This design was run with modified .lib files in place of the original ASAP7 PDK's. Gate delays, capacitances and power were changed (see the excerpt below), so these are not the results of the original ASAP7. The PDK's .lef, .gds and wire RC files are unchanged.

`config.mk`:
```
export PLATFORM = asap7
export DESIGN_NAME = aes_block_serializer_flat
export DESIGN_NICKNAME = d
export VERILOG_FILES = /design/src/rtl/aes_block_serializer_if.sv /design/src/rtl/aes_block_serializer.sv /design/src/flat_wrapper.sv
export SDC_FILE = /design/constraint.sdc
export NUM_CORES = 1
export LEC_CHECK = 0
export BUFFER_PORTS_ARGS = -buffer_cell BUFx2_ASAP7_75t_R
export CAP_MARGIN = 10
export CORE_ASPECT_RATIO = 1.25
export CORE_MARGIN = 0.75
export CORE_UTILIZATION = 64
export CORNER = TC
export DETAILED_ROUTE_END_ITERATION = 8
export GPL_ROUTABILITY_DRIVEN = 0
export PLACE_DENSITY_LB_ADDON = 0.05
export SLEW_MARGIN = 0
export SYNTH_ARGS = -nofsm -noshare
export SYNTH_HDL_FRONTEND = slang
export SYNTH_SLANG_ARGS = --single-unit
export TC_NLDM_LIB_FILES = /design/modified/asap7sc7p5t_AO_RVT_TT_nldm_211120.lib /design/modified/asap7sc7p5t_INVBUF_RVT_TT_nldm_220122.lib /design/modified/asap7sc7p5t_OA_RVT_TT_nldm_211120.lib /design/modified/asap7sc7p5t_SIMPLE_RVT_TT_nldm_211120.lib /design/modified/asap7sc7p5t_SEQ_RVT_TT_nldm_220123.lib
```
`constraint.sdc`:
```
# times in ps, capacitances in fF
create_clock -name clk -period 1340 [get_ports clk]
set_clock_uncertainty 5 [all_clocks]
set_input_delay 134 -clock clk [delete_from_list [all_inputs] [get_ports clk]]
set_output_delay 134 -clock clk [all_outputs]
set_load 1 [all_outputs]
```
`src/rtl/aes_block_serializer_if.sv`:
```
// aes_block_serializer_if
//   Bundles the block-side and byte-side signals of the AES block serializer.
//
//   Handshake semantics (both sides):
//     block side: blockIn is taken at a rising edge where blockValid && blockReady.
//                 blockValid is a one-cycle strobe. It is not held until accepted:
//                 a strobe with blockReady low is lost and flagged on overflow.
//     byte side : a byte moves at a rising edge where byteValid && byteReady.
//                 While byteValid is high and byteReady is low, byteOut and
//                 byteLast hold stable.
//
//   Signals:
//     blockIn     [0:127]  AES state word, state byte k at bits [8k:8k+7]
//     blockValid           one-cycle strobe that blockIn is valid
//     blockReady           a block offered this cycle will be accepted
//     byteOut     [7:0]    current output byte
//     byteValid            byteOut is valid
//     byteReady            downstream accepts byteOut this cycle
//     byteLast             high with byte 15 of a block
//     busy                 a block is active or pending
//     overflow             sticky drop flag
//     clearOvf             synchronous clear of overflow
//     dbg_state            current FSM state (0 = IDLE, 1 = SEND)
//
//   Modports:
//     master : the environment (core and downstream sink)
//     slave  : the serializer
interface aes_block_serializer_if;
  logic [0:127] blockIn;
  logic         blockValid;
  logic         blockReady;
  logic [7:0]   byteOut;
  logic         byteValid;
  logic         byteReady;
  logic         byteLast;
  logic         busy;
  logic         overflow;
  logic         clearOvf;
  logic [0:0]   dbg_state;

  modport master (
    output blockIn, blockValid, byteReady, clearOvf,
    input  blockReady, byteOut, byteValid, byteLast, busy, overflow, dbg_state
  );

  modport slave (
    input  blockIn, blockValid, byteReady, clearOvf,
    output blockReady, byteOut, byteValid, byteLast, busy, overflow, dbg_state
  );
endinterface

```
`src/rtl/aes_block_serializer.sv`:
```
// aes_block_serializer
//   Takes a 128-bit column-major AES state word when the core strobes it.
//   Optionally undoes the state-matrix transpose, then streams the 16 bytes
//   out one per valid/ready handshake. One more block can wait in a pending
//   slot, so a result that arrives while a block is still streaming is
//   kept and follows with no bubble.
//
//   Parameters:
//     TRANSPOSE  1 = output byte n is state byte 4*(n mod 4) + (n div 4)
//                0 = output byte n is state byte n
//     BYTE_W     byte width, fixed at 8
//
//   Ports:
//     clk   system clock, rising edge
//     rst   asynchronous active-low reset
//     bus   aes_block_serializer_if.slave (the signal list is in the interface file)
module aes_block_serializer #(
  parameter bit TRANSPOSE = 1'b1,
  parameter int BYTE_W    = 8
) (
  input  logic                    clk,
  input  logic                    rst,
  aes_block_serializer_if.slave   bus
);

  localparam logic [0:0] ST_IDLE = 1'b0;
  localparam logic [0:0] ST_SEND = 1'b1;

  logic [0:0]   state_q, state_d;
  logic [3:0]   index_q, index_d;
  logic [0:127] active_q, active_d;
  logic [0:127] pend_q, pend_d;
  logic         pend_valid_q, pend_valid_d;
  logic         ovf_q, ovf_d;

  logic         block_ready;
  logic         accept;
  logic         xfer;
  logic         last_xfer;
  logic [3:0]   sel;
  logic [6:0]   base;

  always_comb begin
    block_ready = !pend_valid_q;
    accept      = bus.blockValid && block_ready;
    xfer        = (state_q == ST_SEND) && bus.byteReady;
    last_xfer   = xfer && (index_q == 4'd15);
    // Swapping the two index halves picks state byte 4*(n mod 4) + (n div 4).
    sel         = TRANSPOSE ? {index_q[1:0], index_q[3:2]} : index_q;
    base        = {sel, 3'b000};
  end

  always_comb begin
    state_d      = state_q;
    index_d      = index_q;
    active_d     = active_q;
    pend_d       = pend_q;
    pend_valid_d = pend_valid_q;

    case (state_q)
      ST_IDLE: begin
        if (accept) begin
          active_d = bus.blockIn;
          index_d  = 4'd0;
          state_d  = ST_SEND;
        end
      end
      default: begin
        if (last_xfer) begin
          if (pend_valid_q) begin
            // Promote the waiting block so byte 0 follows byte 15 directly.
            active_d     = pend_q;
            pend_valid_d = 1'b0;
            index_d      = 4'd0;
          end else if (accept) begin
            active_d = bus.blockIn;
            index_d  = 4'd0;
          end else begin
            state_d = ST_IDLE;
          end
        end else begin
          if (xfer) begin
            index_d = index_q + 4'd1;
          end
          if (accept) begin
            pend_d       = bus.blockIn;
            pend_valid_d = 1'b1;
          end
        end
      end
    endcase
  end

  // A rejected strobe sets the flag. Set takes priority over clear.
  always_comb begin
    ovf_d = ovf_q;
    if (bus.blockValid && !block_ready) begin
      ovf_d = 1'b1;
    end else if (bus.clearOvf) begin
      ovf_d = 1'b0;
    end
  end

  always_ff @(posedge clk or negedge rst) begin
    if (!rst) begin
      state_q      <= ST_IDLE;
      index_q      <= 4'd0;
      active_q     <= '0;
      pend_q       <= '0;
      pend_valid_q <= 1'b0;
      ovf_q        <= 1'b0;
    end else begin
      state_q      <= state_d;
      index_q      <= index_d;
      active_q     <= active_d;
      pend_q       <= pend_d;
      pend_valid_q <= pend_valid_d;
      ovf_q        <= ovf_d;
    end
  end

  // All outputs come from registered state only. byteOut is forced to zero
  // outside SEND so it reads 0x00 in reset and idle.
  assign bus.blockReady = block_ready;
  assign bus.byteValid  = (state_q == ST_SEND);
  assign bus.byteOut    = (state_q == ST_SEND) ? active_q[base +: BYTE_W] : '0;
  assign bus.byteLast   = (state_q == ST_SEND) && (index_q == 4'd15);
  assign bus.busy       = (state_q == ST_SEND) || pend_valid_q;
  assign bus.overflow   = ovf_q;
  assign bus.dbg_state  = state_q;

endmodule

```
`src/flat_wrapper.sv`:
```
// flat-port wrapper written by rule: the top's interface ports become plain ports
module aes_block_serializer_flat 
#(
  parameter bit TRANSPOSE = 1'b1,
  parameter int BYTE_W    = 8
)
  (clk, rst, bus_blockIn, bus_blockValid, bus_byteReady, bus_clearOvf, bus_blockReady, bus_byteOut, bus_byteValid, bus_byteLast, bus_busy, bus_overflow, bus_dbg_state);
  aes_block_serializer_if bus_i ();
  input  logic clk;
  input  logic rst;
  input wire logic [$bits(bus_i.blockIn)-1:0] bus_blockIn;
  input wire logic [$bits(bus_i.blockValid)-1:0] bus_blockValid;
  input wire logic [$bits(bus_i.byteReady)-1:0] bus_byteReady;
  input wire logic [$bits(bus_i.clearOvf)-1:0] bus_clearOvf;
  output wire logic [$bits(bus_i.blockReady)-1:0] bus_blockReady;
  output wire logic [$bits(bus_i.byteOut)-1:0] bus_byteOut;
  output wire logic [$bits(bus_i.byteValid)-1:0] bus_byteValid;
  output wire logic [$bits(bus_i.byteLast)-1:0] bus_byteLast;
  output wire logic [$bits(bus_i.busy)-1:0] bus_busy;
  output wire logic [$bits(bus_i.overflow)-1:0] bus_overflow;
  output wire logic [$bits(bus_i.dbg_state)-1:0] bus_dbg_state;
  assign bus_i.blockIn = bus_blockIn;
  assign bus_i.blockValid = bus_blockValid;
  assign bus_i.byteReady = bus_byteReady;
  assign bus_i.clearOvf = bus_clearOvf;
  assign bus_blockReady = bus_i.blockReady;
  assign bus_byteOut = bus_i.byteOut;
  assign bus_byteValid = bus_i.byteValid;
  assign bus_byteLast = bus_i.byteLast;
  assign bus_busy = bus_i.busy;
  assign bus_overflow = bus_i.overflow;
  assign bus_dbg_state = bus_i.dbg_state;
  aes_block_serializer #(.TRANSPOSE(TRANSPOSE), .BYTE_W(BYTE_W)) u_core (.clk(clk), .rst(rst), .bus(bus_i));
endmodule
```
`asap7_excerpts/config.mk`:
```
# From asap7/config.mk (excerpt)
# The design's config.mk overrides what is set with ?=.
export DONT_USE_CELLS          = *x1p*_ASAP7* *xp*_ASAP7*
export DONT_USE_CELLS          += SDF* ICG*
export PLACE_DENSITY ?= 0.60
export MIN_ROUTING_LAYER       ?= M2
export MIN_CLK_ROUTING_LAYER   ?= M4
export MAX_ROUTING_LAYER       ?= M7
```
`asap7_excerpts/tech.lef`:
```
# From asap7/lef/asap7_tech_1x_201209.lef (excerpt)
LAYER M1
  TYPE ROUTING ;
  DIRECTION VERTICAL ;
  PITCH 0.036 ;
  WIDTH 0.018 ;
END M1
LAYER M2
  TYPE ROUTING ;
  DIRECTION HORIZONTAL ;
  WIDTH 0.018 ;
  PITCH 0.045 0.036 ;
END M2
LAYER M3
  TYPE ROUTING ;
  DIRECTION VERTICAL ;
  PITCH 0.036 ;
  WIDTH 0.018 ;
END M3
LAYER M4
  TYPE ROUTING ;
  DIRECTION HORIZONTAL ;
  PITCH 0.048 ;
  WIDTH 0.024 ;
END M4
LAYER M5
  TYPE ROUTING ;
  DIRECTION VERTICAL ;
  PITCH 0.048 ;
  WIDTH 0.024 ;
END M5
LAYER M6
  TYPE ROUTING ;
  DIRECTION HORIZONTAL ;
  PITCH 0.064 ;
  WIDTH 0.032 ;
END M6
LAYER M7
  TYPE ROUTING ;
  DIRECTION VERTICAL ;
  PITCH 0.064 ;
  WIDTH 0.032 ;
  TYPE ROUTING ;
  DIRECTION VERTICAL ;
END M7
# From asap7/lef/asap7sc7p5t_28_R_1x_220121a.lef (excerpt)
SITE asap7sc7p5t
  CLASS CORE ;
  SIZE 0.054 BY 0.270 ;
END asap7sc7p5t
```
`asap7_excerpts/setRC.tcl`:
```
# From asap7/setRC.tcl (excerpt)
# Resistance in kohm and capacitance in fF, per um of wire. Final timing uses extracted values instead.
set_layer_rc -layer M2 -resistance 4.62311E-02 -capacitance 1.84542E-01
set_layer_rc -layer M3 -resistance 3.63251E-02 -capacitance 1.53955E-01
set_layer_rc -layer M4 -resistance 2.03083E-02 -capacitance 1.89434E-01
set_layer_rc -layer M5 -resistance 1.93005E-02 -capacitance 1.71593E-01
set_layer_rc -layer M6 -resistance 1.18619E-02 -capacitance 1.76146E-01
set_layer_rc -layer M7 -resistance 1.25311E-02 -capacitance 1.47030E-01
set_wire_rc -signal -resistance 3.23151E-02 -capacitance 1.73323E-01
set_wire_rc -clock -resistance 5.13971E-02 -capacitance 1.44549E-01
```
`asap7_excerpts/modified/cells.lib`:
```
/* modified .lib: these are not the original PDK's values */
/* Excerpt of the modified library that the flow read. Cells: for some kinds of gate, the type with
   the most instances after synthesis (run 1). Some cells of the worst setup path after layout (run
   1) are included. Delay tables are given for some arcs of that path, cut to the rows and columns
   near its slews and loads. Where several tables fit an arc's edges, the slowest sets its delay;
   tables that set no delay on this path are left out. The other tables are samples, cut to their
   first index points. All files have the units and conditions of the first. Other cells, attributes
   and tables are omitted. */
/* /design/modified/asap7sc7p5t_AO_RVT_TT_nldm_211120.lib (modified) */
library (asap7sc7p5t_AO_RVT_TT_nldm_211120) {
  delay_model : table_lookup;
  capacitive_load_unit (1,ff);
  leakage_power_unit : "1pW";
  time_unit : "1ps";
  voltage_unit : "1V";
  nom_voltage : 0.7;
  lu_table_template (delay_template_7x7_x1) {
    variable_1 : input_net_transition;
    variable_2 : total_output_net_capacitance;
  }
  power_lut_template (power_template_7x7_x1) {
    variable_1 : input_transition_time;
    variable_2 : total_output_net_capacitance;
  }
  cell (AO21x1_ASAP7_75t_R) {
    area : 0.08748;
    leakage_power () {
      value : 169.866;
    }
    pin (Y) {
      direction : output;
      function : "(A1 * A2) + (B)";
      internal_power () {
        related_pin : "B";
        when : "(!A1 * !A2)";
        rise_power (power_template_7x7_x1) {
          index_1 ("5, 10, 20");
          index_2 ("0.72, 1.44, 2.88");
          values ( \
            "0.111179, 0.115639, 0.11929", \
            "0.106603, 0.110811, 0.114596", \
            "0.10212, 0.105666, 0.110442" \
          );
        }
      }
    }
    pin (A1) {
      direction : input;
      capacitance : 0.489302;
      rise_capacitance : 0.489302;
      fall_capacitance : 0.481782;
    }
    pin (A2) {
      direction : input;
      capacitance : 0.501618;
      rise_capacitance : 0.501618;
      fall_capacitance : 0.501257;
    }
    pin (B) {
      direction : input;
      capacitance : 0.502249;
      rise_capacitance : 0.496769;
      fall_capacitance : 0.502249;
    }
  }
  cell (AO222x2_ASAP7_75t_R) {
    area : 0.17496;
    pin (Y) {
      direction : output;
      function : "(A1 * A2) + (B1 * B2) + (C1 * C2)";
      timing () {
        related_pin : "C1";
        timing_sense : positive_unate;
        timing_type : combinational;
        when : "(A1 * !A2 * B1 * !B2 * C2)";
        cell_fall (delay_template_7x7_x1) {
          index_1 ("5, 10, 20");
          index_2 ("1.44, 2.88");
          values ( \
            "40.5896, 45.0887", \
            "41.7089, 46.2031", \
            "44.2675, 48.7641" \
          );
        }
      }
    }
    pin (A1) {
      direction : input;
      capacitance : 0.482204;
      rise_capacitance : 0.475871;
      fall_capacitance : 0.482204;
    }
    pin (A2) {
      direction : input;
      capacitance : 0.452906;
      rise_capacitance : 0.452901;
      fall_capacitance : 0.452906;
    }
    pin (B1) {
      direction : input;
      capacitance : 0.47907;
      rise_capacitance : 0.473231;
      fall_capacitance : 0.47907;
    }
    pin (B2) {
      direction : input;
      capacitance : 0.43916;
      rise_capacitance : 0.43916;
      fall_capacitance : 0.438052;
    }
    pin (C1) {
      direction : input;
      capacitance : 0.518447;
      rise_capacitance : 0.518447;
      fall_capacitance : 0.517655;
    }
    pin (C2) {
      direction : input;
      capacitance : 0.480293;
      rise_capacitance : 0.480293;
      fall_capacitance : 0.473964;
    }
  }
}
/* /design/modified/asap7sc7p5t_INVBUF_RVT_TT_nldm_220122.lib (modified) */
library (asap7sc7p5t_INVBUF_RVT_TT_nldm_211120) {
  lu_table_template (delay_template_7x7_x1) {
    variable_1 : input_net_transition;
    variable_2 : total_output_net_capacitance;
  }
  cell (BUFx2_ASAP7_75t_R) {
    area : 0.0729;
    leakage_power () {
      value : 111.869;
    }
    pin (Y) {
      direction : output;
      function : "A";
      timing () {
        related_pin : "A";
        timing_sense : positive_unate;
        timing_type : combinational;
        cell_fall (delay_template_7x7_x1) {
          index_1 ("10, 20");
          index_2 ("1.44, 2.88");
          values ( \
            "39.704, 45.7527", \
            "46.9536, 52.8336" \
          );
        }
      }
    }
    pin (A) {
      direction : input;
      capacitance : 0.657163;
      rise_capacitance : 0.657163;
      fall_capacitance : 0.657103;
    }
  }
  cell (INVx1_ASAP7_75t_R) {
    area : 0.04374;
    leakage_power () {
      value : 53.7167;
    }
    pin (Y) {
      direction : output;
      function : "!A";
      timing () {
        related_pin : "A";
        timing_sense : negative_unate;
        timing_type : combinational;
        cell_fall (delay_template_7x7_x1) {
          index_1 ("160, 320");
          index_2 ("2.88, 5.76, 11.52");
          values ( \
            "82.5198, 118.535, 171.36", \
            "108.968, 158.711, 231.901" \
          );
        }
      }
    }
    pin (A) {
      direction : input;
      capacitance : 0.787309;
      rise_capacitance : 0.787309;
      fall_capacitance : 0.786952;
    }
  }
}
/* /design/modified/asap7sc7p5t_OA_RVT_TT_nldm_211120.lib (modified) */
library (asap7sc7p5t_OA_RVT_TT_nldm_211120) {
  lu_table_template (delay_template_7x7_x1) {
    variable_1 : input_net_transition;
    variable_2 : total_output_net_capacitance;
  }
  cell (OA211x2_ASAP7_75t_R) {
    area : 0.11664;
    leakage_power () {
      value : 150.524;
    }
    pin (Y) {
      direction : output;
      function : "(A1 * B * C) + (A2 * B * C)";
      timing () {
        related_pin : "B";
        timing_sense : positive_unate;
        timing_type : combinational;
        when : "(A1 * A2 * C)";
        cell_fall (delay_template_7x7_x1) {
          index_1 ("20, 40, 80, 160");
          index_2 ("1.44, 2.88");
          values ( \
            "58.9996, 64.9137", \
            "70.1599, 75.9958", \
            "90.6367, 96.6344", \
            "121.829, 128.634" \
          );
        }
      }
    }
    pin (A1) {
      direction : input;
      capacitance : 0.502735;
      rise_capacitance : 0.497617;
      fall_capacitance : 0.502735;
    }
    pin (A2) {
      direction : input;
      capacitance : 0.532415;
      rise_capacitance : 0.532151;
      fall_capacitance : 0.532415;
    }
    pin (B) {
      direction : input;
      capacitance : 0.405626;
      rise_capacitance : 0.405626;
      fall_capacitance : 0.399175;
    }
    pin (C) {
      direction : input;
      capacitance : 0.416588;
      rise_capacitance : 0.416588;
      fall_capacitance : 0.407732;
    }
  }
}
/* /design/modified/asap7sc7p5t_SIMPLE_RVT_TT_nldm_211120.lib (modified) */
library (asap7sc7p5t_SIMPLE_RVT_TT_nldm_211120) {
  lu_table_template (delay_template_7x7_x1) {
    variable_1 : input_net_transition;
    variable_2 : total_output_net_capacitance;
  }
  power_lut_template (power_template_7x7_x1) {
    variable_1 : input_transition_time;
    variable_2 : total_output_net_capacitance;
  }
  cell (AND2x2_ASAP7_75t_R) {
    area : 0.08748;
    leakage_power () {
      value : 137.803;
    }
    pin (Y) {
      direction : output;
      function : "(A * B)";
      timing () {
        related_pin : "A";
        timing_sense : positive_unate;
        timing_type : combinational;
        cell_fall (delay_template_7x7_x1) {
          index_1 ("160, 320");
          index_2 ("2.88, 5.76");
          values ( \
            "93.9322, 103.246", \
            "125.143, 135.453" \
          );
        }
      }
    }
    pin (A) {
      direction : input;
      capacitance : 0.454326;
      rise_capacitance : 0.454326;
      fall_capacitance : 0.441897;
    }
    pin (B) {
      direction : input;
      capacitance : 0.494743;
      rise_capacitance : 0.494463;
      fall_capacitance : 0.494743;
    }
  }
  cell (NAND2x1_ASAP7_75t_R) {
    area : 0.08748;
    leakage_power () {
      value : 61.1278;
    }
    pin (Y) {
      direction : output;
      function : "(!A) + (!B)";
      timing () {
        related_pin : "A";
        timing_sense : negative_unate;
        timing_type : combinational;
        cell_rise (delay_template_7x7_x1) {
          index_1 ("5, 10");
          index_2 ("0.72, 1.44");
          values ( \
            "17.4335, 22.4134", \
            "20.3154, 25.4587" \
          );
        }
      }
    }
    pin (A) {
      direction : input;
      capacitance : 1.109;
      rise_capacitance : 1.109;
      fall_capacitance : 1.06845;
    }
    pin (B) {
      direction : input;
      capacitance : 1.10917;
      rise_capacitance : 1.1075;
      fall_capacitance : 1.10917;
    }
  }
  cell (NOR2x1_ASAP7_75t_R) {
    area : 0.08748;
    leakage_power () {
      value : 76.3184;
    }
    pin (Y) {
      direction : output;
      function : "(!A * !B)";
      timing () {
        related_pin : "A";
        timing_sense : negative_unate;
        timing_type : combinational;
        cell_rise (delay_template_7x7_x1) {
          index_1 ("5, 10");
          index_2 ("0.72, 1.44, 2.88");
          values ( \
            "16.6181, 21.6417, 31.5383", \
            "19.3104, 24.3736, 34.3217" \
          );
        }
      }
      internal_power () {
        related_pin : "B";
        rise_power (power_template_7x7_x1) {
          index_1 ("5, 10");
          index_2 ("0.72, 1.44");
          values ( \
            "0.362649, 0.369756", \
            "0.351152, 0.362088" \
          );
        }
      }
    }
    pin (A) {
      direction : input;
      capacitance : 0.921251;
      rise_capacitance : 0.886644;
      fall_capacitance : 0.921251;
    }
    pin (B) {
      direction : input;
      capacitance : 0.935806;
      rise_capacitance : 0.935806;
      fall_capacitance : 0.933533;
    }
  }
  cell (OR4x1_ASAP7_75t_R) {
    area : 0.10206;
    leakage_power () {
      value : 62.1788;
    }
    pin (Y) {
      direction : output;
      function : "(A) + (B) + (C) + (D)";
      timing () {
        related_pin : "B";
        timing_sense : positive_unate;
        timing_type : combinational;
        cell_fall (delay_template_7x7_x1) {
          index_1 ("20, 40");
          index_2 ("0.72, 1.44");
          values ( \
            "43.1667, 47.8448", \
            "48.5034, 53.1658" \
          );
        }
      }
    }
    pin (A) {
      direction : input;
      capacitance : 0.608098;
      rise_capacitance : 0.608098;
      fall_capacitance : 0.604348;
    }
    pin (B) {
      direction : input;
      capacitance : 0.562892;
      rise_capacitance : 0.551895;
      fall_capacitance : 0.562892;
    }
    pin (C) {
      direction : input;
      capacitance : 0.558733;
      rise_capacitance : 0.54777;
      fall_capacitance : 0.558733;
    }
    pin (D) {
      direction : input;
      capacitance : 0.578577;
      rise_capacitance : 0.565888;
      fall_capacitance : 0.578577;
    }
  }
  cell (TIEHIx1_ASAP7_75t_R) {
    area : 0.04374;
    leakage_power () {
      value : 0.797918;
    }
    pin (H) {
      direction : output;
      function : "1";
    }
  }
}
/* /design/modified/asap7sc7p5t_SEQ_RVT_TT_nldm_220123.lib (modified) */
library (asap7sc7p5t_SEQ_RVT_TT_nldm_220123) {
  lu_table_template (delay_template_7x7) {
    variable_1 : input_net_transition;
    variable_2 : total_output_net_capacitance;
  }
  power_lut_template (passive_power_template_7x1) {
    variable_1 : input_transition_time;
  }
  cell (DFFASRHQNx1_ASAP7_75t_R) {
    area : 0.37908;
    leakage_power () {
      value : 305.868;
    }
    pin (QN) {
      direction : output;
      function : "IQN";
      timing () {
        related_pin : "CLK";
        timing_sense : non_unate;
        timing_type : rising_edge;
        cell_rise (delay_template_7x7) {
          index_1 ("10, 20, 40, 80");
          index_2 ("11.52, 23.04");
          values ( \
            "152.42, 219.124", \
            "157.319, 223.797", \
            "165.373, 232.078", \
            "176.856, 243.519" \
          );
        }
      }
    }
    pin (CLK) {
      direction : input;
      capacitance : 0.453641;
      rise_capacitance : 0.453641;
      fall_capacitance : 0.451874;
      internal_power () {
        when : "(!D * !RESETN * !SETN * !QN)";
        rise_power (passive_power_template_7x1) {
          index_1 ("5, 10, 20");
          values ( \
            "0.392511, 0.388239, 0.381065" \
          );
        }
      }
    }
    pin (D) {
      direction : input;
      capacitance : 0.550445;
      rise_capacitance : 0.550445;
      fall_capacitance : 0.54758;
    }
    pin (RESETN) {
      direction : input;
      capacitance : 0.724994;
      rise_capacitance : 0.724994;
      fall_capacitance : 0.722578;
    }
    pin (SETN) {
      direction : input;
      capacitance : 1.05786;
      rise_capacitance : 1.0557;
      fall_capacitance : 1.05786;
    }
    ff (IQN,IQNN) {
      clear : "!SETN";
      clocked_on : "CLK";
      next_state : "!D";
      preset : "!RESETN";
    }
  }
}
```
The following results are with the modified .lib, not the original.
==> The excerpt's cells in the synthesized netlist (run 1) <==
{ "synth_cell_usage": {"columns": ["cell_type", "count", "area_um2"], "rows": [
  ["DFFASRHQNx1", 263, 99.698],
  ["INVx1", 199, 8.704],
  ["AO21x1", 143, 12.510],
  ["NOR2x1", 130, 11.372],
  ["BUFx2", 93, 6.780],
  ["NAND2x1", 71, 6.211],
  ["OA211x2", 50, 5.832],
  ["OR4x1", 10, 1.021],
  ["AO222x2", 8, 1.400],
  ["AND2x2", 4, 0.350],
  ["TIEHIx1", 1, 0.044],
  ["types not in the excerpt (14)", 316, 40.255],
  ["all cells", 1288, 194.176]
]} }

==> Worst setup path after layout (run 1), arc by arc <==
With extracted wires. A load is pins plus wire; the timer also models wire resistance, so a delay can differ from the table's value at that load.
{ "layout_path_start": {"path_type": "register to output", "launch_clock_arrival_ps": 222.9} }
{ "layout_arcs": {"columns": ["cell_type", "arc", "edges", "input_wire_delay_ps", "in_slew_ps", "output_load_fF", "cell_delay_ps", "out_arrival_ps"], "rows": [
  ["DFFASRHQNx1", "CLK->QN", "rise->rise", 0.0, 37.4, 14.82, 182.4, 405.3],
  ["INVx1", "A->Y", "rise->fall", 1.8, 210.7, 11.29, 187.2, 594.3],
  ["AND2x2", "A->Y", "fall->fall", 1.3, 230.1, 4.21, 111.8, 707.5],
  ["OA211x2", "B->Y", "fall->fall", 0.7, 40.4, 0.68, 67.3, 775.5],
  ["OR4x1", "B->Y", "fall->fall", 0.1, 24.1, 1.07, 46.5, 822.0],
  ["AO222x2", "C1->Y", "fall->fall", 0.2, 19.0, 1.57, 44.3, 866.5],
  ["BUFx2", "A->Y", "fall->fall", 0.3, 18.9, 1.43, 46.1, 912.9]
]} }
{ "layout_capture": {"arrival_ps": 913.0, "t_required_ps": 1201.0, "slack_ps": 288.0} }

The following results are with the modified .lib, not the original.
==> results of run 1 <==
==> layout by cell type (no fill, tap or decap), types with 50 or more instances in the layout <==
cell	synthesis	routed
AO21x1	143	143
AO32x1	128	128
AOI22x1	128	128
BUFx2	93	524
DFFASRHQNx1	263	263
INVx1	199	200
NAND2x1	71	71
NOR2x1	130	130
OA211x2	50	50
TIEHIx1	1	263
==> cells in the mapped netlist (8+ instances only) <==
library cell,n
DFFASRHQNx1,263
INVx1,199
AO21x1,143
NOR2x1,130
AO32x1,128
AOI22x1,128
BUFx2,93
NAND2x1,71
OA211x2,50
OA21x2,20
BUFx3,15
OR4x1,10
AO222x2,8
BUFx6f,8
==> state kept, by name, summed over array words and instances, names as in the netlist <==
signal                flops
u_core.active_q         128
u_core.bus.byteValid      1
u_core.bus.overflow       1
u_core.index_q            4
u_core.pend_q           128
u_core.pend_valid_q       1
==> stage by stage <==
step           setup WS, ps  area, um2  cells  hold WS [ps]
4_1_cts                 299        238   2041        0.0865
2_1_floorplan           751        206   1550          72.3
3_5_place_dp            431        213   1736          74.7
5_1_grt                 261        247   2149         -1.46
6_report                288        247   2149          7.09
3_3_place_gp            435        213   1736          74.2
==> how the worst max path moves through the flow <==
stage	cells past startpoint	end
after detailed placement	6	u_core.active_q[78]$_DFFE_PN0P_
after floorplan	6	bus_byteOut[5]
after global placement	6	u_core.active_q[81]$_DFFE_PN0P_
after CTS	6	bus_byteOut[3]
after global routing	6	bus_byteOut[3]
final	6	bus_byteOut[3]
==> cells by family (layout without fill, tap and decap cells) <==
| kind of cell | after synthesis | count (layout) | synth area share [%] |
|---|---|---|---|
| flops | 263 | 263 | 51.3 |
| other cells | 1 | 263 | 0.0225 |
| compound gates | 483 | 483 | 28.9 |
| simple gates | 223 | 223 | 10.2 |
| buf+inv | 318 | 775 | 9.57 |
==> critical path, stage by stage, from the launching register on <==
cell         delay (ps)
DFFASRHQNx1         182
INVx1               187
AND2x2              112
OA211x2              67
OR4x1                46
AO222x2              44
BUFx2                46
==> power breakdown <==
part	internal, mW	switching [mW]
Clock	0.0797	0.0772
Combinational	0.0212	0.0226
Sequential	0.288	0.0000561
==> routing by layer <==
| metal | wire length (um) | GRT usage [%] |
|---|---|---|
| M3 | 2520 | 32.7 |
| M2 | 1340 | 34.8 |
| M5 | 109 | 2.05 |
| M6 | 0 | 0 |
| M7 | 0 | 0 |
| M4 | 611 | 1.87 |
==> area by class of cell <==
cell class                      count  area (um2)  area share [%]
Sequential cell                   263        99.7            40.4
Timing Repair Buffer              534        41.2            16.7
Tap cell                          142        4.14            1.68
Multi-Input combinational cell    706        75.8            30.7
Inverter                          200        8.81            3.57
Clock buffer                       40        5.47            2.22
Tie cell                          263        11.5            4.66
Clock inverter                      1      0.0437          0.0177
==> out/metrics.yaml, run 1 <==
grt_pass1_vias: 13800
netlist_top_cells_area: "DFFASRHQNx1 51%, AOI22x1 9.6%, AO32x1 7.7%"
area_growth_pct: 27.1
drc: 0
cts_setup_buffers: 0
r2r_start: "u_core.index_q[2]$_DFFE_PN0P_"
ctsLongestPathBuffers: 3
rsz0062_at_grt: "false"
rows: 71
grt_max_degree: 183
outcome: "finished with violations"
final_core_util_pct: 82.8
critical_path.startpoint: "u_core.index_q[3]$_DFFE_PN0P_"
violations: "max-slew violations"
drv_cap: 0
synth_largest_area_cell: "DFFASRHQNx1"
hp-start: "bus_blockIn[101]"
drive_above_1_share_pct: 32.8
clock.fmax_mhz: 951
htreeDepth: 1
cts_buffers: 25
start_util_pct: 65.1
diodes: 0
cp.arrival_ps: 913
drt_iter0_drc: 532
ys_seq_area_share_pct: 51.3
maxSlewHeadroom_pct: -0.253
avgSynthCellArea_um2: 0.151
synthCells: 1288
place.port_buffers: 146
dieArea_um2: 358
r2r-end: "u_core.pend_q[115]$_DFFE_PN0P_"
synth_ff_type: "DFFASRHQNx1"
dr.pass1.iters: 4
clk_latency_ps: 224
clock-sinks: 263
finalHoldViolations: 0
setup_viol: 0
grt_use_total_pct: 14.6
p_per_area_mw_per_mm2: 1980
finalCriticalPeriod_ps: 1052
required_ps: 1201
wl_per_cell_um: 2.13
grt_pass1_wl_um: 6880
tightest_slew_ps: 321
mappedNetlistArea_um2: 194
die_x_um: 17.1
routed_wl_um: 4590
cts_tree: "done"
fillCellCount: 1255
ys_seq_elements: 263
grt-ovfl-total: 0
clk_pin_slew_ps: 37
tns_ps: 0
die_h_um: 21.0
async_flop_share_pct: 100
totalPowerFinal_mw: 0.489
slew_violations: 7
period_share_pct: 78.5
synth_top_area_share_pct: 51.3
synth_cell_type_count: 25
vias: 15700
cts_hold_buf: 264
r2r_slack_ps: 333
final_nets: 2126
reg2regPathDepth: 7
ant_nets: 0
holdPathStages: 5
path_class: "reg -> out"
cts_root_buf: "BUFx4"
coreArea_um2: 298
hold_path.class: "in -> reg"
min_to: "u_core.active_q[26]$_DFFE_PN0P_"
ys_warn_count: 1
vdd_drop_max_uv: 1220
crit_fanout: 22
p_leak_nw: 218
place_hpwl_um: 2650
worstSetupStartpointType: "flop"
crit_path_end_kind: "output port"
io_pins: 147
vias_per_cell: 7.31
Note: power is estimated with default switching activity, not from simulation.
==> run 2: changes to the inputs <==
- CORE_UTILIZATION: 64 -> 54
- clock period: 1340 -> 910 ps (I/O delays scaled with it)
The following results are with the modified .lib, not the original.
==> run 2 against run 1 <==
- the run still ends with max-slew violations unresolved
- hold slack gained 7.1 ps
- setup slack worse by 250 ps
- combinational power rose by 52%
- cell count up 8.2%
- total power grew 50%
- global-route usage fell by 1.4 points
- clock power increased by 56%
- critical path type unchanged
- critical endpoint unchanged
==> out/metrics.yaml, run 2 (synthesis gave the netlist of run 1 again) <==
grt_max_degree: 130
grt_pass1_vias: 14400
setup_viol: 0
dieArea_um2: 419
r2r_start: "u_core.bus.byteValid$_DFF_PN0_"
area_growth_pct: 33.3
tightest_slew_ps: 335
dr.pass1.iters: 4
layout_common_cells: "679 x BUFx2, 263 x DFFASRHQNx1, 263 x TIEHIx1, 200 x INVx1, 143 x AO21x1"
ctsLongestPathBuffers: 3
reg_top3: "u_core.active_q (128), u_core.pend_q (128), u_core.index_q (4)"
drv_cap: 0
drt_iter0_drc: 517
die_h_um: 22.7
critical_path.startpoint: "u_core.index_q[2]$_DFFE_PN0P_"
clk_pin_slew_ps: 37
clk_latency_ps: 234
final_nets: 2287
io_pins: 147
grt_use_total_pct: 13.2
outcome: "finished with violations"
vias_per_cell: 7.03
p_per_area_mw_per_mm2: 2840
slew_violations: 32
hold_path.class: "in -> reg"
final_common_cell: "BUFx2"
r2r_slack_ps: 176
cp.arrival_ps: 779
seqCellArea_um2: 99.7
rsz0062_at_grt: "false"
slowest_delay_ps: 105
drive_above_1_share_pct: 37.8
cts_root_buf: "BUFx4"
clock-sinks: 263
finalCriticalPeriod_ps: 875
grt_pass1_wl_um: 7260
vias: 16400
drc: 0
fin_ws_ps: 35.4
routed_wl_um: 4860
place_hpwl_um: 2850
min_to: "u_core.active_q[11]$_DFFE_PN0P_"
maxSlewHeadroom_pct: -4.67
use_m2_pct: 30.1
required_ps: 814
grt-ovfl-total: 0
multi_input_area_um2: 75.8
fillCellCount: 1783
period_share_pct: 96.1
diodes: 0
ant_nets: 0
crit_fanout: 59
tns_ps: 0
cts_tree: "done"
start_util_pct: 54.6
rows: 78
fin_hold_ws_ps: 14.2
reg2regPathDepth: 7
wl_per_cell_um: 2.09
coreArea_um2: 356
worst_path_max_delay_cell: "BUFx10"
crit_chain: "BUFx10 > BUFx12f > NAND2x1 > OA211x2 > OR4x1 > AO222x2 > BUFx2"
htreeDepth: 1
top_usage_layer: "M2"
crit_path_end_kind: "output port"
hp-start: "bus_blockValid"
worstSetupStartpointType: "flop"
p_leak_nw: 234
finalHoldViolations: 0
die_x_um: 18.5
grt.m3_usage_pct: 29.9
cts_buffers: 26
gr-usage-m4_pct: 2.13
cp_top_family: "buffers and inverters"
holdPathStages: 4
r2r-end: "u_core.pend_q[11]$_DFFE_PN0P_"
place.port_buffers: 146
crit_buf_inv: 3
clock.fmax_mhz: 1140
path_class: "reg -> out"
dp_slack_ps: 221
vdd_drop_max_uv: 1000
violations: "max-slew violations"
run 2: layout make-up:
type | instances | share of cell area [%]
flip-flops and latches | 263 | 38.5
multi-input cells | 706 | 29.3
repair buffers | 694 | 20.3
tie cells | 263 | 4.45
inverters | 200 | 3.40
clock buffers | 43 | 2.28
well taps | 156 | 1.76
clock inverters | 1 | 0.0169
run 2: worst max-delay path by stage:
stage	to	cells after the start	slack, ps
3_3_place_gp	u_core.pend_q[13]$_DFFE_PN0P_	6	229
3_5_place_dp	u_core.active_q[20]$_DFFE_PN0P_	5	221
2_1_floorplan	bus_byteOut[5]	6	364
4_1_cts	bus_byteOut[2]	7	0.4
6_report	bus_byteOut[3]	7	35
5_1_grt	bus_byteOut[3]	7	4
run 2: per-stage QoR:
| stage | util, % | instance area, um2 | power, mW | std cells |
|---|---|---|---|---|
| after floorplan | - | 206 | 0.453 | 1550 |
| after global routing | 72.7 | 259 | 0.750 | 2326 |
| after global placement | 60.2 | 214 | 0.475 | 1758 |
| after detailed placement | 60.2 | 214 | 0.475 | 1758 |
| after CTS | 69.3 | 247 | 0.723 | 2165 |
| final | 72.7 | 259 | 0.735 | 2326 |
run 2: per-layer routing:
metal,wire [um],up-vias
M1,-,5999
M5,101,0
M3,2670,1179
M6,0,0
M7,0,-
M4,521,118
M2,1570,9055
run 2: repair_timing:
action / in CTS / in global routing
endpoints found under the setup margin: 8 / 8
gates resized for setup: 3 / 3
setup buffers: 0 / 1
endpoints found under the hold margin: 335 / 335
hold buffers: 363 / 160
run 2: worst min-delay path, cell delays in order:
cell	delay [ps]
BUFx2	27
BUFx4	106
AO32x1	46
AOI22x1	10
run 2: power breakdown:
| group | internal, mW | switching [mW] |
|---|---|---|
| logic | 0.0329 | 0.0335 |
| clock network | 0.127 | 0.118 |
| registers | 0.424 | 0.0000785 |
| total | 0.583 | 0.152 |
==> run 3: changes to the inputs <==
- CORE_ASPECT_RATIO: 1.25 -> 1.2
The following results are with the modified .lib, not the original.
==> run 3 against run 2 <==
- the flow now finishes without violations
- die area about the same
- design area up 0.28%
- cell count up 0.56%
- global-route usage down 0.17 points
- first-iteration DRC count up 0.39%
- total power down 1.1%
- maximum frequency down 0.56%
- largest power group unchanged
==> out/metrics.yaml, run 3 (synthesis gave the netlist of run 1 again) <==
routed_wl_um: 4790
p_per_area_mw_per_mm2: 2800
slew_violations: 0
cp.arrival_ps: 784
finalHoldViolations: 0
clock-sinks: 263
final_nets: 2302
drive_above_1_share_pct: 38.0
layout_common_cells: "690 x BUFx2, 263 x DFFASRHQNx1, 263 x TIEHIx1, 207 x INVx1, 143 x AO21x1"
holdPathStages: 5
r2r-end: "u_core.pend_q[95]$_DFFE_PN0P_"
grt_pass1_wl_um: 7290
place_hpwl_um: 2830
cts_buffers: 26
htreeDepth: 1
crit_path_end_kind: "output port"
clock.fmax_mhz: 1140
p_sw_share_pct: 21.0
p_leak_nw: 235
finalCriticalPeriod_ps: 880
wl_per_cell_um: 2.05
die_h_um: 22.3
maxSlewHeadroom_pct: 1.34
stdcell_count: 2339
area_growth_pct: 33.6
grt_pass1_vias: 14200
worstSetupStartpointType: "flop"
switchingPower_mw: 0.153
intPower_mw: 0.575
power_frac_clock_pct: 32.6
final_common_cell: "BUFx2"
final_core_util_pct: 73.2
clk_pin_slew_ps: 39
grt-ovfl-total: 0
ctsLongestPathBuffers: 3
dr.pass1.iters: 6
m3WireLength_um: 2490
dieArea_um2: 419
path_class: "reg -> out"
tightest_slew_ps: 316
highest_layer: "M5"
reg2regPathDepth: 6
drc: 0
period_share_pct: 96.7
r2r_start: "u_core.pend_valid_q$_DFFE_PN0P_"
p_comb_share_pct: 9.1
vdd_drop_max_uv: 1020
hold_path.class: "in -> reg"
m2Wirelength_um: 1640
tns_ps: 0
grt_max_degree: 130
r2r_slack_ps: 182
drt_iter0_drc: 519
hp-start: "bus_byteReady"
seq_power_share_pct: 58.3
start_util_pct: 54.8
cts_root_buf: "BUFx4"
rsz0062_at_grt: "false"
coreArea_um2: 355
dp_cells: 1754
rows: 76
die_x_um: 18.8
place.port_buffers: 146
m4_length_um: 547
required_ps: 814
grt_use_total_pct: 13.1
drv_cap: 0
cts_tree: "done"
outcome: "finished, final reports clean"
io_pins: 147
min_to: "u_core.pend_valid_q$_DFFE_PN0P_"
setup_viol: 0
crit_fanout: 36
diodes: 0
vias_per_cell: 6.96
clk_latency_ps: 237
vias: 16300
ant_nets: 0
reg_top3: "u_core.active_q (128), u_core.pend_q (128), u_core.index_q (4)"
==> run 3: changes by cell type in the layout (fill, tap and decap cells not counted), sizes merged <==
cell	delta
INV	+8
BUF	+9
==> run 3: worst max-delay path by stage <==
stage / start / endpoint / cells after the start
3_3_place_gp: u_core.index_q[3]$_DFFE_PN0P_ / u_core.active_q[53]$_DFFE_PN0P_ / 5
6_report: u_core.index_q[2]$_DFFE_PN0P_ / bus_byteOut[7] / 7
3_5_place_dp: u_core.index_q[3]$_DFFE_PN0P_ / u_core.active_q[56]$_DFFE_PN0P_ / 5
2_1_floorplan: u_core.index_q[2]$_DFFE_PN0P_ / bus_byteOut[5] / 6
4_1_cts: u_core.index_q[2]$_DFFE_PN0P_ / bus_byteOut[5] / 7
5_1_grt: u_core.index_q[3]$_DFFE_PN0P_ / bus_byteOut[5] / 7
==> run 3: area by class of cell <==
cell class | instances | area [um2]
fillers | 1778 | 95.1
clock inverters | 9 | 0.452
inverters | 200 | 8.81
well taps | 152 | 4.43
tie cells | 263 | 11.5
flip-flops and latches | 263 | 99.7
repair buffers | 709 | 53.5
multi-input cells | 706 | 75.8
clock buffers | 37 | 5.31
==> run 3: per-stage QoR <==
step	setup WS [ps]	hold slack (ps)	total power, mW	cell area (um2)
2_1_floorplan	364	55.3	0.453	206
3_3_place_gp	231	74.1	0.475	214
3_5_place_dp	228	74.6	0.475	214
4_1_cts	11.0	-126	0.715	247
5_1_grt	1.73	1.08	0.744	259
6_report	30.4	13.3	0.728	259
==> run 3: timing repair <==
item | 4_1_cts | 5_1_grt
setup buffers | 1 | 0
endpoints found under the hold margin | 329 | 263
endpoints found under the setup margin | 8 | 9
hold buffers | 361 | 177
==> run 3: per-layer routing <==
layer  global-route usage [%]  vias to the layer above
M7                          0                        -
M6                          0                        0
M5                       2.21                        0
M4                       2.21                      123
M3                       27.8                     1214
M2                       31.5                     8905
M1                          -                     6031
==> run 3: critical path, stage by stage (launching register included) <==
cell	delay, ps
DFFASRHQNx1	108
BUFx4f	106
BUFx12f	98
NAND2x1	28
OA211x2	65
OR4x1	43
AO222x2	43
BUFx2	45
==> run 3: power groups by stage <==
| stage | Sequential [mW] | Clock [mW] | Combinational [mW] |
|---|---|---|---|
| after floorplan | 0.440 | 0 | 0.0130 |
| after global placement | 0.441 | 0 | 0.0341 |
| after detailed placement | 0.441 | 0 | 0.0341 |
| after CTS | 0.424 | 0.239 | 0.0530 |
| after global routing | 0.424 | 0.250 | 0.0699 |
| final | 0.424 | 0.237 | 0.0662 |
